## src/rtl/minisrc_pkg.sv

```systemverilog
// Shared Mini SRC definitions: bus width, the bus word type, the default
// out-port FIFO depth and the I/O port addresses used by the CPU's in/out
// port decode.
package minisrc_pkg;

  // Width of the CPU bus and of every out-port word.
  localparam int DATA_W = 32;

  // One CPU bus word.
  typedef logic [DATA_W-1:0] word_t;

  // Default number of buffered out-port words (power of two, at least 2).
  localparam int OUT_FIFO_DEPTH = 4;

  // I/O port addresses; the in-port and the out-port share this address map.
  localparam logic [3:0] IN_PORT_ADDR  = 4'd0;
  localparam logic [3:0] OUT_PORT_ADDR = 4'd1;

endpackage

```

## src/rtl/outport_fifo_core.sv

```systemverilog
// Storage core of the out-port buffer: a DEPTH-entry circular FIFO with a
// show-ahead head word, an occupancy count and full/empty flags. The caller
// guarantees push never happens when full without a pop, and pop never happens
// when empty.
module outport_fifo_core
  import minisrc_pkg::*;
#(
  parameter int DATA_W = 32,
  parameter int DEPTH  = 4
) (
  input  logic              Clock,
  input  logic              Reset,
  input  logic              push,
  input  logic              pop,
  input  logic [DATA_W-1:0] wr_data,
  output logic [DATA_W-1:0] rd_data,
  output logic              empty,
  output logic              full
);

  // DEPTH is a power of two, so pointers wrap naturally at AW bits.
  localparam int AW = $clog2(DEPTH);
  localparam logic [AW:0] DEPTH_CNT = (AW+1)'(DEPTH);

  logic [DATA_W-1:0] mem [DEPTH];
  logic [AW-1:0]     wr_ptr;
  logic [AW-1:0]     rd_ptr;
  logic [AW:0]       count;

  // Storage: cleared on reset so the head word reads zero; written on push.
  always_ff @(posedge Clock or posedge Reset) begin
    if (Reset) begin
      for (int i = 0; i < DEPTH; i++) begin
        mem[i] <= '0;
      end
    end else if (push) begin
      mem[wr_ptr] <= wr_data;
    end
  end

  // Pointer and occupancy tracking; simultaneous push and pop keep count.
  always_ff @(posedge Clock or posedge Reset) begin
    if (Reset) begin
      wr_ptr <= '0;
      rd_ptr <= '0;
      count  <= '0;
    end else begin
      if (push) begin
        wr_ptr <= wr_ptr + 1'b1;
      end
      if (pop) begin
        rd_ptr <= rd_ptr + 1'b1;
      end
      case ({push, pop})
        2'b10:   count <= count + 1'b1;
        2'b01:   count <= count - 1'b1;
        default: count <= count;
      endcase
    end
  end

  // Show-ahead head word and flags derived directly from registered state.
  assign rd_data = mem[rd_ptr];
  assign empty   = (count == '0);
  assign full    = (count == DEPTH_CNT);

endmodule

```

## src/rtl/out_port_buffer.sv

```systemverilog
// Out-port buffer for the Mini SRC CPU. Every OutPort_en strobe deposits the
// bus word into a small FIFO that an external consumer drains over a
// valid/ready handshake, so a slow sink never stalls the CPU. Writes that
// arrive while the FIFO is full (and not draining that cycle) are dropped and
// latch the sticky overflow flag.
// Build option: define OUT_PORT_ECHO_EN to add out_port_last, a register that
// holds the most recently accepted word (the classic out-port display value).
module out_port_buffer
#(
  parameter int DATA_W = minisrc_pkg::DATA_W,
  parameter int DEPTH  = minisrc_pkg::OUT_FIFO_DEPTH
) (
  input  logic              Clock,
  input  logic              Reset,
  input  logic              OutPort_en,
  input  logic [DATA_W-1:0] BusMux_out,
  output logic              out_valid,
  output logic [DATA_W-1:0] out_data,
  input  logic              out_ready,
  output logic              full,
  output logic              overflow
`ifdef OUT_PORT_ECHO_EN
  ,
  output logic [DATA_W-1:0] out_port_last
`endif
);
  import minisrc_pkg::*;

  logic push;
  logic pop;
  logic fifo_empty;
  logic fifo_full;
  logic overflow_reg;

  // A pop only happens with data present; a full FIFO still accepts a word in
  // the same cycle it hands one out, which keeps one-word-per-cycle streaming.
  assign pop  = out_valid && out_ready;
  assign push = OutPort_en && (!fifo_full || pop);

  outport_fifo_core #(
    .DATA_W (DATA_W),
    .DEPTH  (DEPTH)
  ) u_core (
    .Clock   (Clock),
    .Reset   (Reset),
    .push    (push),
    .pop     (pop),
    .wr_data (BusMux_out),
    .rd_data (out_data),
    .empty   (fifo_empty),
    .full    (fifo_full)
  );

  assign out_valid = !fifo_empty;
  assign full      = fifo_full;

  // Sticky drop indicator: set by any strobe that could not be accepted.
  always_ff @(posedge Clock or posedge Reset) begin
    if (Reset) begin
      overflow_reg <= 1'b0;
    end else if (OutPort_en && !push) begin
      overflow_reg <= 1'b1;
    end
  end

  assign overflow = overflow_reg;

`ifdef OUT_PORT_ECHO_EN
  logic [DATA_W-1:0] last_reg;

  // Echo register follows accepted words only; dropped writes leave it alone.
  always_ff @(posedge Clock or posedge Reset) begin
    if (Reset) begin
      last_reg <= '0;
    end else if (push) begin
      last_reg <= BusMux_out;
    end
  end

  assign out_port_last = last_reg;
`endif

endmodule

```

## config.mk

```make
export PLATFORM = asap7
export DESIGN_NAME = out_port_buffer
export DESIGN_NICKNAME = d
export VERILOG_FILES = /design/src/rtl/minisrc_pkg.sv /design/src/rtl/outport_fifo_core.sv /design/src/rtl/out_port_buffer.sv
export SDC_FILE = /design/constraint.sdc
export NUM_CORES = 1
export LEC_CHECK = 0
export ABC_AREA = 1
export BUFFER_PORTS_ARGS = -buffer_cell BUFx2_ASAP7_75t_R
export CAP_MARGIN = 20
export CORE_MARGIN = 1
export CORE_UTILIZATION = 45
export CORNER = WC
export DETAILED_ROUTE_END_ITERATION = 12
export PLACE_DENSITY = 0.65
export SYNTH_ARGS = -nofsm -noshare
export SYNTH_HDL_FRONTEND = slang
export SYNTH_HIERARCHICAL = 1
export SYNTH_MINIMUM_KEEP_SIZE = 0
export SYNTH_SLANG_ARGS = --single-unit
```

## constraint.sdc

```tcl
# times in ps, capacitances in fF
create_clock -name Clock -period 780 [get_ports Clock]
set_clock_uncertainty 15 [all_clocks]
set_input_delay 195 -clock Clock [delete_from_list [all_inputs] [get_ports Clock]]
set_output_delay 195 -clock Clock [all_outputs]
set_load 5 [all_outputs]
```

# Yosys cells after proc, flatten, opt, wreduce, memory -nomap -nowiden
# Cells that the tools add are included.
dict set report op_classes {
  bitwise 2
  addsub 4
  n_mux 7
  order_cmp 3
  n_reduce_logical 10
  eq_ne 3
}
# op n
set op_table {}
lappend op_table {{128-bit bitwise mux} 1}
lappend op_table {{32-bit two-way mux} 3}
lappend op_table {{32-bit binary-select mux with 2-bit select} 1}
lappend op_table {{32-bit demux with 2-bit select} 1}
lappend op_table {{3-bit >= comparator (second input constant)} 2}
lappend op_table {{2-bit NOT with 3-bit output} 2}
lappend op_table {{3-bit one-hot mux with 2 select lines} 1}
lappend op_table {{2-bit by 1-bit adder with 2-bit output (second input constant)} 2}
lappend op_table {{1-bit logical AND} 4}
lappend op_table {{3-bit by 1-bit adder with 3-bit output (second input constant)} 1}
lappend op_table {{3-bit == test (second input constant)} 1}
lappend op_table {{1-bit zero test} 3}
lappend op_table {{3-bit zero test} 1}
lappend op_table {{3-bit by 1-bit less-than comparator with 1-bit output (second input constant)} 1}
lappend op_table {{3-bit by 1-bit subtractor with 3-bit output (second input constant)} 1}
lappend op_table {{2-bit by 1-bit == test with 1-bit output (second input constant)} 1}
lappend op_table {{2-bit == test (second input constant)} 1}
lappend op_table {{2-bit nonzero test} 1}
lappend op_table {{1-bit logical OR} 1}
dict set report word_totals {
  ff_bits 136
}

# Logic depth before layout (Yosys ltp)
# Gate-level depths: netlist of run 1.
dict set report logic_depth {
  ltp_word 7
  ltp_mapped 11
  depth_no_buf 10
}

# Cells and area by module
# The synthesis of run 1 kept the hierarchy.
# mod area_each_um2 seq_area_each_um2 n_inst cells_per_inst
set modules_own_cells {}
lappend modules_own_cells {outport_fifo_core 101.885 51.176 1 644}
lappend modules_own_cells {out_port_buffer 1.196 0.379 1 12}

# Worst setup path before layout of run 1
# Ideal clock, no wire load.
dict set report synth_path {
  path_kind {reg2reg}
  start {register u_core.count[0]}
  end {register u_core/mem[10] (netlist bit)}
  setup_slack_ps 243.2
  synth_period_minus_slack_ps 536.8
  path_buffers 3
  stages_incl_launch_ff 11
  arrival_ps 483.4
  setup_ps 38.4
  cell_sequence {DFFASRHQNx1 NAND2x1 NOR2x1 OAI21x1 AND2x4 BUFx6f AND3x1 BUFx3 BUFx4f NAND2x1 OAI21x1}
}
dict set report synth_between {
  elab_cells_between_ends 7
}
# item line
set synth_lines {}
lappend synth_lines {{from (decl)} outport_fifo_core.sv:28} ;# logic [AW:0] count;
lappend synth_lines {{from (signal assigned)} outport_fifo_core.sv:55} ;# 2'b10: count <= count + 1'b1;
lappend synth_lines {{from (signal assigned)} outport_fifo_core.sv:56} ;# 2'b01: count <= count - 1'b1;
lappend synth_lines {{from (signal assigned)} outport_fifo_core.sv:57} ;# default: count <= count;
lappend synth_lines {{3-bit == test} outport_fifo_core.sv:65} ;# assign full = (count == DEPTH_CNT);
lappend synth_lines {{named net full} out_port_buffer.sv:20} ;# output logic full,
lappend synth_lines {{1-bit zero test} out_port_buffer.sv:38} ;# assign push = OutPort_en && (!fifo_full || pop);
lappend synth_lines {{1-bit logical OR} out_port_buffer.sv:38}
lappend synth_lines {{1-bit logical AND} out_port_buffer.sv:38}
lappend synth_lines {{named net push} out_port_buffer.sv:29} ;# logic push;
lappend synth_lines {{to (signal, indexed assignment)} outport_fifo_core.sv:37} ;# mem[wr_ptr] <= wr_data;
lappend synth_lines {{to (decl)} outport_fifo_core.sv:25} ;# logic [DATA_W-1:0] mem [DEPTH];
# The timed path passes the listed nets, and every way through them passes these cells.
# A chain may end at the register's enable or synchronous reset.

# Final worst setup path of run 1
dict set report layout_path {
  start {register u_core.rd_ptr[1]}
  end {output out_data[21]}
}
dict set report layout_between {
  elab_chain_cells 4
}
# item line
set layout_lines {}
lappend layout_lines {{from (decl)} outport_fifo_core.sv:27} ;# logic [AW-1:0] rd_ptr;
lappend layout_lines {{from (signal assigned)} outport_fifo_core.sv:52} ;# rd_ptr <= rd_ptr + 1'b1;
lappend layout_lines {{2-bit NOT with 3-bit output (implied by the code)} outport_fifo_core.sv:63} ;# assign rd_data = mem[rd_ptr];
lappend layout_lines {{32-bit binary-select mux with 2-bit select} outport_fifo_core.sv:63}
lappend layout_lines {{32-bit two-way mux (implied by the code) (2 in series)} outport_fifo_core.sv:63}
lappend layout_lines {{to (decl)} out_port_buffer.sv:18} ;# output logic [DATA_W-1:0] out_data,
# Every way passes these cells. The select of a mux whose other input is x is not followed.

==> impl_metrics.env, run 1 <==
export IMPL_outcome="completed"
export IMPL_yosys_area_share_adder_pct=0
export IMPL_worstSetupPathType="reg2out"
export IMPL_vdd_ir_drop_max_uv=2610
export IMPL_cp_startpoint="u_core/rd_ptr[1]"
export IMPL_synth_top_cell_by_area="DFFASRHQNx1_ASAP7_75t_R"
export IMPL_dieArea_sq_um=294
export IMPL_worst_setup_path_end_kind="output pin"
export IMPL_yosysMostFrequentCell="DFFASRHQNx1_ASAP7_75t_R"
export IMPL_routed_via_density=6.74
export IMPL_synthTopCellsByCount="136 x DFFASRHQNx1_ASAP7_75t_R, 104 x NAND2x1_ASAP7_75t_R, 100 x OAI21x1_ASAP7_75t_R"
export IMPL_critPathArrivalTime_ps=498
export IMPL_worst_slack_ps=72.2
export IMPL_final_hold_viol_count=0
export IMPL_synth_top_cell_area_share_pct=50.0
export IMPL_clock_tree_buffer_depth=2
export IMPL_syn_instance_count=656
export IMPL_start_util_pct=46.1
export IMPL_timing_critical_path_cells="INVx3, AND2x2, OAI22x1, BUFx2"
export IMPL_cp_slowest_cell="DFFASRHQNx1_ASAP7_75t_R"
export IMPL_drt_total_wl_um=1910
export IMPL_cts_repair_resized=0
export IMPL_yosys_area_share_xor_xnor_pct=0.622
export IMPL_tritoncts_buffer_count=17
export IMPL_async_reset_ff_share_pct=100
export IMPL_wl_per_cell_um=1.98
export IMPL_final_antenna_net_count=0
export IMPL_grt_setup_unrepaired="no"
export IMPL_ctsHoldBuffers=0
export IMPL_clock_fmax_mhz=1410
export IMPL_clk_latency_ps=123
export IMPL_cts_post_setup_buffers_inserted=0
export IMPL_synthesis_area_per_instance_sq_um=0.157
export IMPL_hp_class="in2async"
export IMPL_worst_setup_path_start_kind="flop"
export IMPL_crit_reg2reg_launch="u_core/count[0]"
export IMPL_cts_root_buf="BUFx4_ASAP7_75t_R"
export IMPL_flow_area_growth_from_synthesis_pct=15.6
export IMPL_globalplace_congestion=0.529
export IMPL_die_height_um=17.1
export IMPL_grt_usage_pct=8.15
export IMPL_worst_slew_margin_rel_pct=17.4
export IMPL_yosys_warnings=33
export IMPL_synth_ff_type="DFFASRHQNx1_ASAP7_75t_R"
export IMPL_numPortBuffers=70
export IMPL_largest_register_ffs=128
export IMPL_cp_num_buf_inv=2
export IMPL_crit_path_max_incr_delay_ps=105
export IMPL_combinational_family_with_the_most_area_after_synthesis="compound AO/OA/AOI/OAI gates"
export IMPL_number_of_global_route_vias_before_repair=6338
export IMPL_dpl_worst_slack_ps=163
export IMPL_number_of_distinct_library_cells_after_synthesis=23
export IMPL_initial_drt_markers=175
export IMPL_layout_drive_gt1_share_pct=22.2
export IMPL_fin_setup_tns_ps=0
export IMPL_post_synth_and_or_nand_nor_area_fraction_pct=18.9
export IMPL_leakage_uw=1.06
export IMPL_dp_hpwl_um=1220
export IMPL_placement_row_count=55
export IMPL_cp_top_family="buffers and inverters"
export IMPL_boundaryPins=71
export IMPL_detail_route_drc_violations=0
export IMPL_maxCapViolations=0
export IMPL_ys_ff_latch=136
export IMPL_netlist_top_cells_area="DFFASRHQNx1_ASAP7_75t_R 50%, OAI21x1_ASAP7_75t_R 11%, NAND2x1_ASAP7_75t_R 8.8%, AND2x2_ASAP7_75t_R 5.5%, AO21x1_ASAP7_75t_R 5.5%"
export IMPL_reg_top3="u_core/mem: 128 flops, u_core/count: 3 flops"
export IMPL_clk_pin_slew_worst_paths_ps=23
export IMPL_cellPowerDensity_nw_per_um2=8090
export IMPL_worst_slew_pin_slew_ps=264
export IMPL_dieWidth_um=17.1
export IMPL_final_cell_area_sq_um=119
export IMPL_clock_sinks=136
export IMPL_post_dp_cell_area_sq_um=114
export IMPL_htree_num_levels=4
export IMPL_n_antenna_cell=0
export IMPL_placeableCoreArea_sq_um=224
export IMPL_cts_tree="built"
export IMPL_grt_first_pass_wirelength_um=3130
export IMPL_register_area_share_after_synthesis_pct=50.0
export IMPL_final_setup_violation_count=0
export IMPL_fraction_of_the_cycle_the_final_worst_path_needs_pct=90.7
export IMPL_grt_start_max_net_pins=73
export IMPL_route_vias_total=6503
export IMPL_layout_min_cycle_time_ps=708
export IMPL_max_flop_register="u_core/mem"
export IMPL_final_net_count=878
export IMPL_post_synth_instance_area_sq_um=103
export IMPL_final_max_slew_viol_count=0
export IMPL_critical_path_max_fanout=64
export IMPL_worstPathRequired_ps=570
export IMPL_synth_compound_area_share_pct=25.1
export IMPL_grt_overflow=0
export IMPL_first_pass_iters=3
==> metrics by stage <==
step	power [uW]	util [%]	cells	hold WS [ps]
floorplan	729	-	790	62.5
global placement	800	50.9	933	65.2
detailed placement	809	50.9	933	66.2
CTS	972	53.2	965	61.8
global route	1000	53.2	965	57.1
finish	964	53.2	965	65.0
==> layout make-up <==
class | count | area [sq um]
sequential | 136 | 51.6
clock inverter | 8 | 0.714
inverter | 17 | 0.889
clock buffer | 24 | 4.55
tie | 136 | 5.95
fill | 1194 | 105
tap | 110 | 3.21
timing repair buffer | 81 | 6.27
multi-input combinational | 453 | 46.0
==> layer usage <==
metal	global-route usage, %	routed length, um
M7	0	0
M6	0	0
M5	2.02	42
M4	2.32	133
M3	17.1	995
M2	18.4	741
==> layout by cell type (no fill, tap or decap), types with 4 or more instances in the layout <==
master,instances
DFFASRHQNx1_ASAP7_75t_R,136
TIEHIx1_ASAP7_75t_R,136
NAND2x1_ASAP7_75t_R,104
OAI21x1_ASAP7_75t_R,100
BUFx2_ASAP7_75t_R,75
AND2x2_ASAP7_75t_R,65
AO21x1_ASAP7_75t_R,65
NOR2x1_ASAP7_75t_R,42
AOI21x1_ASAP7_75t_R,33
OAI22x1_ASAP7_75t_R,32
BUFx10_ASAP7_75t_R,18
INVx1_ASAP7_75t_R,12
INVx3_ASAP7_75t_R,6
BUFx8_ASAP7_75t_R,4
INVx5_ASAP7_75t_R,4
==> power breakdown <==
| group | leakage, uW | switching [uW] | total, uW | internal [uW] |
|---|---|---|---|---|
| combinational | 0.622 | 269 | 461 | 191 |
| clock | 0.104 | 65.3 | 163 | 97.6 |
| sequential | 0.332 | 58.9 | 340 | 281 |
| total | 1.06 | 394 | 964 | 569 |
==> kinds of logic (layout without fill, tap and decap cells) <==
logic type / after synthesis / after routing
compound gates: 230 / 230
xor+xnor: 4 / 4
buf+inv: 65 / 130
flops: 136 / 136
other cells: 2 / 136
simple gates: 219 / 219
==> worst paths after layout <==
check | slack [ps] | to | cells past startpoint
worst max-delay path | 72 | out_data[21] | 4
worst min-delay path | 65 | overflow | 2
worst max register to register | 183 | u_core/mem[77] | 9
worst min register to register | 65 | u_core/mem[107] | 1
max in group asynchronous | 461 | u_core/mem[5] | 3
min in group Clock | 65 | u_core/mem[107] | 1
Power figures use the tool's default switching activity.
==> run 2: changes to the inputs <==
Settings changed: CTS_BUF_LIST from default to BUFx16f_ASAP7_75t_R, SETUP_SLACK_MARGIN from default to 5.0.
==> run 2 against run 1 <==
- combinational power hardly changed
- cell count did not move
- largest power group unchanged
- die area is the same
- clock power grew 21%
- cell area grew 1.1%
- wire length is 0.37% higher
- first-iteration DRC count is 27% lower
- flip-flop and latch count is the same
==> impl_metrics.env, run 2 (same netlist as run 1, synthesis figures left out) <==
export IMPL_timing_critical_path_cells="INVx3, AND2x2, OAI22x1, BUFx2"
export IMPL_grt_start_max_net_pins=73
export IMPL_globalplace_congestion=0.529
export IMPL_dpl_worst_slack_ps=163
export IMPL_drt_total_wl_um=1920
export IMPL_cellPowerDensity_nw_per_um2=8300
export IMPL_detail_route_drc_violations=0
export IMPL_cell_count_post_placement=933
export IMPL_tritoncts_buffer_count=17
export IMPL_wl_m3_um=1000
export IMPL_clock_tree_buffer_depth=2
export IMPL_wl_per_cell_um=1.99
export IMPL_final_max_slew_viol_count=0
export IMPL_leakage_uw=1.09
export IMPL_final_hold_viol_count=0
export IMPL_worstSetupPathType="reg2out"
export IMPL_grt_first_pass_wirelength_um=3150
export IMPL_layout_common_cells="136 x DFFASRHQNx1_ASAP7_75t_R, 136 x TIEHIx1_ASAP7_75t_R, 104 x NAND2x1_ASAP7_75t_R"
export IMPL_critPathArrivalTime_ps=452
export IMPL_worst_setup_path_end_kind="output pin"
export IMPL_worst_slew_margin_rel_pct=19.1
export IMPL_worst_setup_path_start_kind="flop"
export IMPL_dieArea_sq_um=294
export IMPL_grt_usage_pct=8.19
export IMPL_worst_slack_ps=118
export IMPL_first_pass_iters=4
export IMPL_layout_min_cycle_time_ps=662
export IMPL_worst_slew_pin_slew_ps=259
export IMPL_htree_num_levels=4
export IMPL_maxCapViolations=0
export IMPL_largest_register_ffs=128
export IMPL_cts_repair_resized=0
export IMPL_n_antenna_cell=0
export IMPL_m4_length_um=127
export IMPL_reg_top3="u_core/mem: 128 flops, u_core/count: 3 flops"
export IMPL_cp_depth=4
export IMPL_route_vias_total=6479
export IMPL_layout_cells_non_filler=965
export IMPL_grt_overflow=0
export IMPL_cts_root_buf="BUFx16f_ASAP7_75t_R"
export IMPL_hp_class="reg2reg"
export IMPL_n_fill_cell=1179
export IMPL_start_util_pct=46.1
export IMPL_clock_sinks=136
export IMPL_cp_top_family="buffers and inverters"
export IMPL_fin_setup_tns_ps=0
export IMPL_die_height_um=17.1
export IMPL_critical_path_max_fanout=64
export IMPL_reg2reg_setup_slack_ps=179
export IMPL_clk_latency_ps=81
export IMPL_cts_tree="built"
export IMPL_register_to_register_path_depth=9
export IMPL_placeableCoreArea_sq_um=224
export IMPL_numPortBuffers=70
export IMPL_grt_setup_unrepaired="no"
export IMPL_number_of_global_route_vias_before_repair=6354
export IMPL_post_dp_cell_area_sq_um=114
export IMPL_m2_length_um=749
export IMPL_cts_post_setup_buffers_inserted=0
export IMPL_placement_row_count=55
export IMPL_final_cell_area_sq_um=120
export IMPL_fraction_of_the_cycle_the_final_worst_path_needs_pct=84.9
export IMPL_flow_area_growth_from_synthesis_pct=16.8
export IMPL_max_flop_register="u_core/mem"
export IMPL_boundaryPins=71
export IMPL_initial_drt_markers=128
export IMPL_final_net_count=878
export IMPL_vdd_ir_drop_max_uv=2810
export IMPL_whs_path_depth=1
export IMPL_worstPathRequired_ps=570
export IMPL_layout_drive_gt1_share_pct=22.1
export IMPL_outcome="completed"
export IMPL_clock_fmax_mhz=1510
export IMPL_fin_hold_ws_ps=65.2
export IMPL_final_antenna_net_count=0
export IMPL_clk_pin_slew_worst_paths_ps=16
export IMPL_cp_num_buf_inv=2
export IMPL_cp_slowest_cell="INVx3_ASAP7_75t_R"
export IMPL_dieWidth_um=17.1
export IMPL_dp_hpwl_um=1220
export IMPL_crit_path_max_incr_delay_ps=103
export IMPL_final_setup_violation_count=0
export IMPL_routed_via_density=6.71
export IMPL_ctsHoldBuffers=0
==> run 2: per-stage QoR <==
step           util, %  power (uW)
2_1_floorplan        -         729
3_3_place_gp      50.9         800
3_5_place_dp      50.9         809
4_1_cts           53.8        1010
5_1_grt           53.8        1040
6_report          53.8         999
==> run 2: report_power, final <==
group | total, uW | internal [uW] | switching, uW | leakage (uW)
clock network | 197 | 122 | 74.4 | 0.136
registers | 341 | 282 | 59.1 | 0.332
logic | 461 | 191 | 270 | 0.622
total | 999 | 595 | 403 | 1.09
==> run 2: final cells by class <==
type	instances	area [sq um]	area share [%]
well taps	110	3.21	2.66
inverters	17	0.889	0.739
multi-input cells	453	46.0	38.2
tie cells	136	5.95	4.94
flip-flops and latches	136	51.6	42.8
clock inverters	15	1.11	0.920
repair buffers	81	6.27	5.21
clock buffers	17	5.45	4.53
==> run 2: worst paths after layout <==
check | startpoint | end
max | u_core/rd_ptr[1] | out_data[0]
min | u_core/mem[0] | u_core/mem[0]
max reg2reg | u_core/count[0] | u_core/mem[73]
min reg2reg | u_core/mem[0] | u_core/mem[0]
max in group asynchronous | Reset | u_core/mem[5]
min in group asynchronous | Reset | overflow
==> run 2: routing by layer <==
layer / track usage (%) / vias up / share of wire (%)
M3: 17.1 / 266 / 52
M6: 0 / 0 / 0
M2: 18.6 / 3751 / 39
M7: 0 / - / 0
M1: - / 2415 / -
M5: 2.02 / 0 / 2.1
M4: 2.28 / 47 / 6.6
==> run 3: changes to the inputs <==
Clock period 780 ps to 540 ps, I/O delays scaled along.
==> run 3 against run 2 <==
- wire length grew 3.0%
- first-iteration DRC count decreased by 23%
- hold slack got worse by 18 ps
- sequential power grew 44%
- flip-flop and latch count stayed put
- critical path depth up 1
- die area stayed put
- critical endpoint is now out_data[27]
==> impl_metrics.env, run 3 (same netlist as run 1, synthesis figures left out) <==
export IMPL_outcome="completed"
export IMPL_worst_slew_margin_rel_pct=45.4
export IMPL_vdd_ir_drop_max_uv=4130
export IMPL_start_util_pct=46.1
export IMPL_numPortBuffers=70
export IMPL_layout_min_cycle_time_ps=530
export IMPL_fin_hold_ws_ps=47.3
export IMPL_final_setup_violation_count=0
export IMPL_htree_num_levels=4
export IMPL_placeableCoreArea_sq_um=224
export IMPL_cp_slowest_cell="DFFASRHQNx1_ASAP7_75t_R"
export IMPL_dieArea_sq_um=294
export IMPL_globalplace_congestion=0.539
export IMPL_layout_drive_gt1_share_pct=23.9
export IMPL_placement_row_count=55
export IMPL_tritoncts_buffer_count=17
export IMPL_flow_area_growth_from_synthesis_pct=20.2
export IMPL_timing_critical_path_cells="BUFx3, BUFx6f, AO21x1, OAI22x1, BUFx3"
export IMPL_cts_tree="built"
export IMPL_clk_pin_slew_worst_paths_ps=16
export IMPL_detail_route_drc_violations=0
export IMPL_crit_path_max_incr_delay_ps=102
export IMPL_worst_path_most_repeated_cell="BUFx3_ASAP7_75t_R"
export IMPL_n_fill_cell=1167
export IMPL_reg_top3="u_core/mem: 128 flops, u_core/count: 3 flops"
export IMPL_leakage_uw=1.17
export IMPL_m2_length_um=755
export IMPL_final_antenna_net_count=0
export IMPL_n_antenna_cell=0
export IMPL_largest_register_ffs=128
export IMPL_layout_common_cells="136 x DFFASRHQNx1_ASAP7_75t_R, 136 x TIEHIx1_ASAP7_75t_R, 104 x NAND2x1_ASAP7_75t_R"
export IMPL_maxCapViolations=0
export IMPL_hp_class="in2async"
export IMPL_fraction_of_the_cycle_the_final_worst_path_needs_pct=98.1
export IMPL_gr_usage_m4_pct=2.48
export IMPL_die_height_um=17.1
export IMPL_initial_drt_markers=99
export IMPL_final_hold_viol_count=0
export IMPL_grt_first_pass_wirelength_um=3210
export IMPL_wl_m3_um=1020
export IMPL_clock_fmax_mhz=1890
export IMPL_sequential_area_sq_um=51.6
export IMPL_wl_per_cell_um=2.01
export IMPL_m4_length_um=152
export IMPL_final_net_count=898
export IMPL_cellPowerDensity_nw_per_um2=12100
export IMPL_grt_usage_pct=8.38
export IMPL_worstSetupPathType="reg2out"
export IMPL_worst_slew_pin_slew_ps=175
export IMPL_first_pass_iters=4
export IMPL_final_max_slew_viol_count=0
export IMPL_layout_cells_non_filler=985
export IMPL_ctsHoldBuffers=0
export IMPL_fin_setup_tns_ps=0
export IMPL_cts_root_buf="BUFx16f_ASAP7_75t_R"
export IMPL_max_flop_register="u_core/mem"
export IMPL_clock_tree_buffer_depth=2
export IMPL_worst_setup_path_end_kind="output pin"
export IMPL_grt_setup_unrepaired="yes"
export IMPL_dieWidth_um=17.1
export IMPL_multi_input_comb_area_sq_um=46.2
export IMPL_postLayoutCoreUtil_pct=55.4
export IMPL_grt_busiest_layer="M2"
export IMPL_groute_layer_m2_usage_pct=19.1
export IMPL_grtUsagem3_pct=17.2
export IMPL_critical_path_max_fanout=15
export IMPL_grt_start_max_net_pins=54
export IMPL_clock_sinks=136
export IMPL_cell_count_post_placement=949
export IMPL_critPathArrivalTime_ps=380
export IMPL_routed_via_density=6.73
export IMPL_p_total_uw=1500
export IMPL_worst_setup_path_start_kind="flop"
export IMPL_boundaryPins=71
export IMPL_drt_total_wl_um=1980
export IMPL_worstPathRequired_ps=390
export IMPL_grt_overflow=0
export IMPL_clk_latency_ps=82
export IMPL_dp_hpwl_um=1350
export IMPL_route_vias_total=6627
export IMPL_number_of_global_route_vias_before_repair=6360
-- run 3: cell count changes in the layout (fill, tap and decap cells not counted), sizes merged --
cell	before	now
BUF	98	118
-- run 3: worst paths after layout --
check | startpoint | endpoint | slack (ps) | cells after the start
worst max-delay path | u_core/rd_ptr[1] | out_data[27] | 10 | 5
worst min-delay path | Reset | overflow | 47 | 2
worst max register to register | u_core/count[0] | u_core/mem[105] | 28 | 8
worst min register to register | u_core/mem[22] | u_core/mem[22] | 65 | 1
max in group asynchronous | Reset | u_core/mem[89] | 272 | 3
min in group Clock | u_core/mem[22] | u_core/mem[22] | 65 | 1
-- run 3: final cells by class --
type / count / share of cell area, %
inverter: 17 / 0.730
clock buffer: 17 / 4.40
timing repair buffer: 101 / 7.72
sequential: 136 / 41.6
tie: 136 / 4.80
clock inverter: 15 / 0.859
tap: 110 / 2.59
multi-input combinational: 453 / 37.3
-- run 3: repair_timing --
action                                  4_1_cts  5_1_grt
resized for setup                            26       37
setup buffers                                 2        1
pin swaps                                     0        7
cloned                                        0        1
endpoints found under the setup margin       32       32
-- run 3: per-stage QoR --
step / worst slack, ps / area [sq um]
6_report: 10.1 / 124
5_1_grt: -1.21 / 124
3_5_place_dp: 34.4 / 115
3_3_place_gp: 48.0 / 115
4_1_cts: 1.87 / 123
2_1_floorplan: 9.82 / 109
-- run 3: report_power, final --
group | switching, uW | total (uW) | internal, uW
logic | 404 | 722 | 317
clock network | 106 | 282 | 176
registers | 84.9 | 492 | 407
total | 595 | 1500 | 900
-- run 3: worst max-delay path, delay by kind of cell (launching register included) --
family / cells / cell delay (ps)
AO/OA/AOI/OAI: 2 / 65
buffers and inverters: 3 / 129
flip-flops: 1 / 102
-- run 3: metal layers --
layer	part of all wire, %	up-vias
M1	-	2455
M7	0	-
M5	2.3	0
M3	52	321
M4	7.7	51
M2	38	3800
M6	0	0
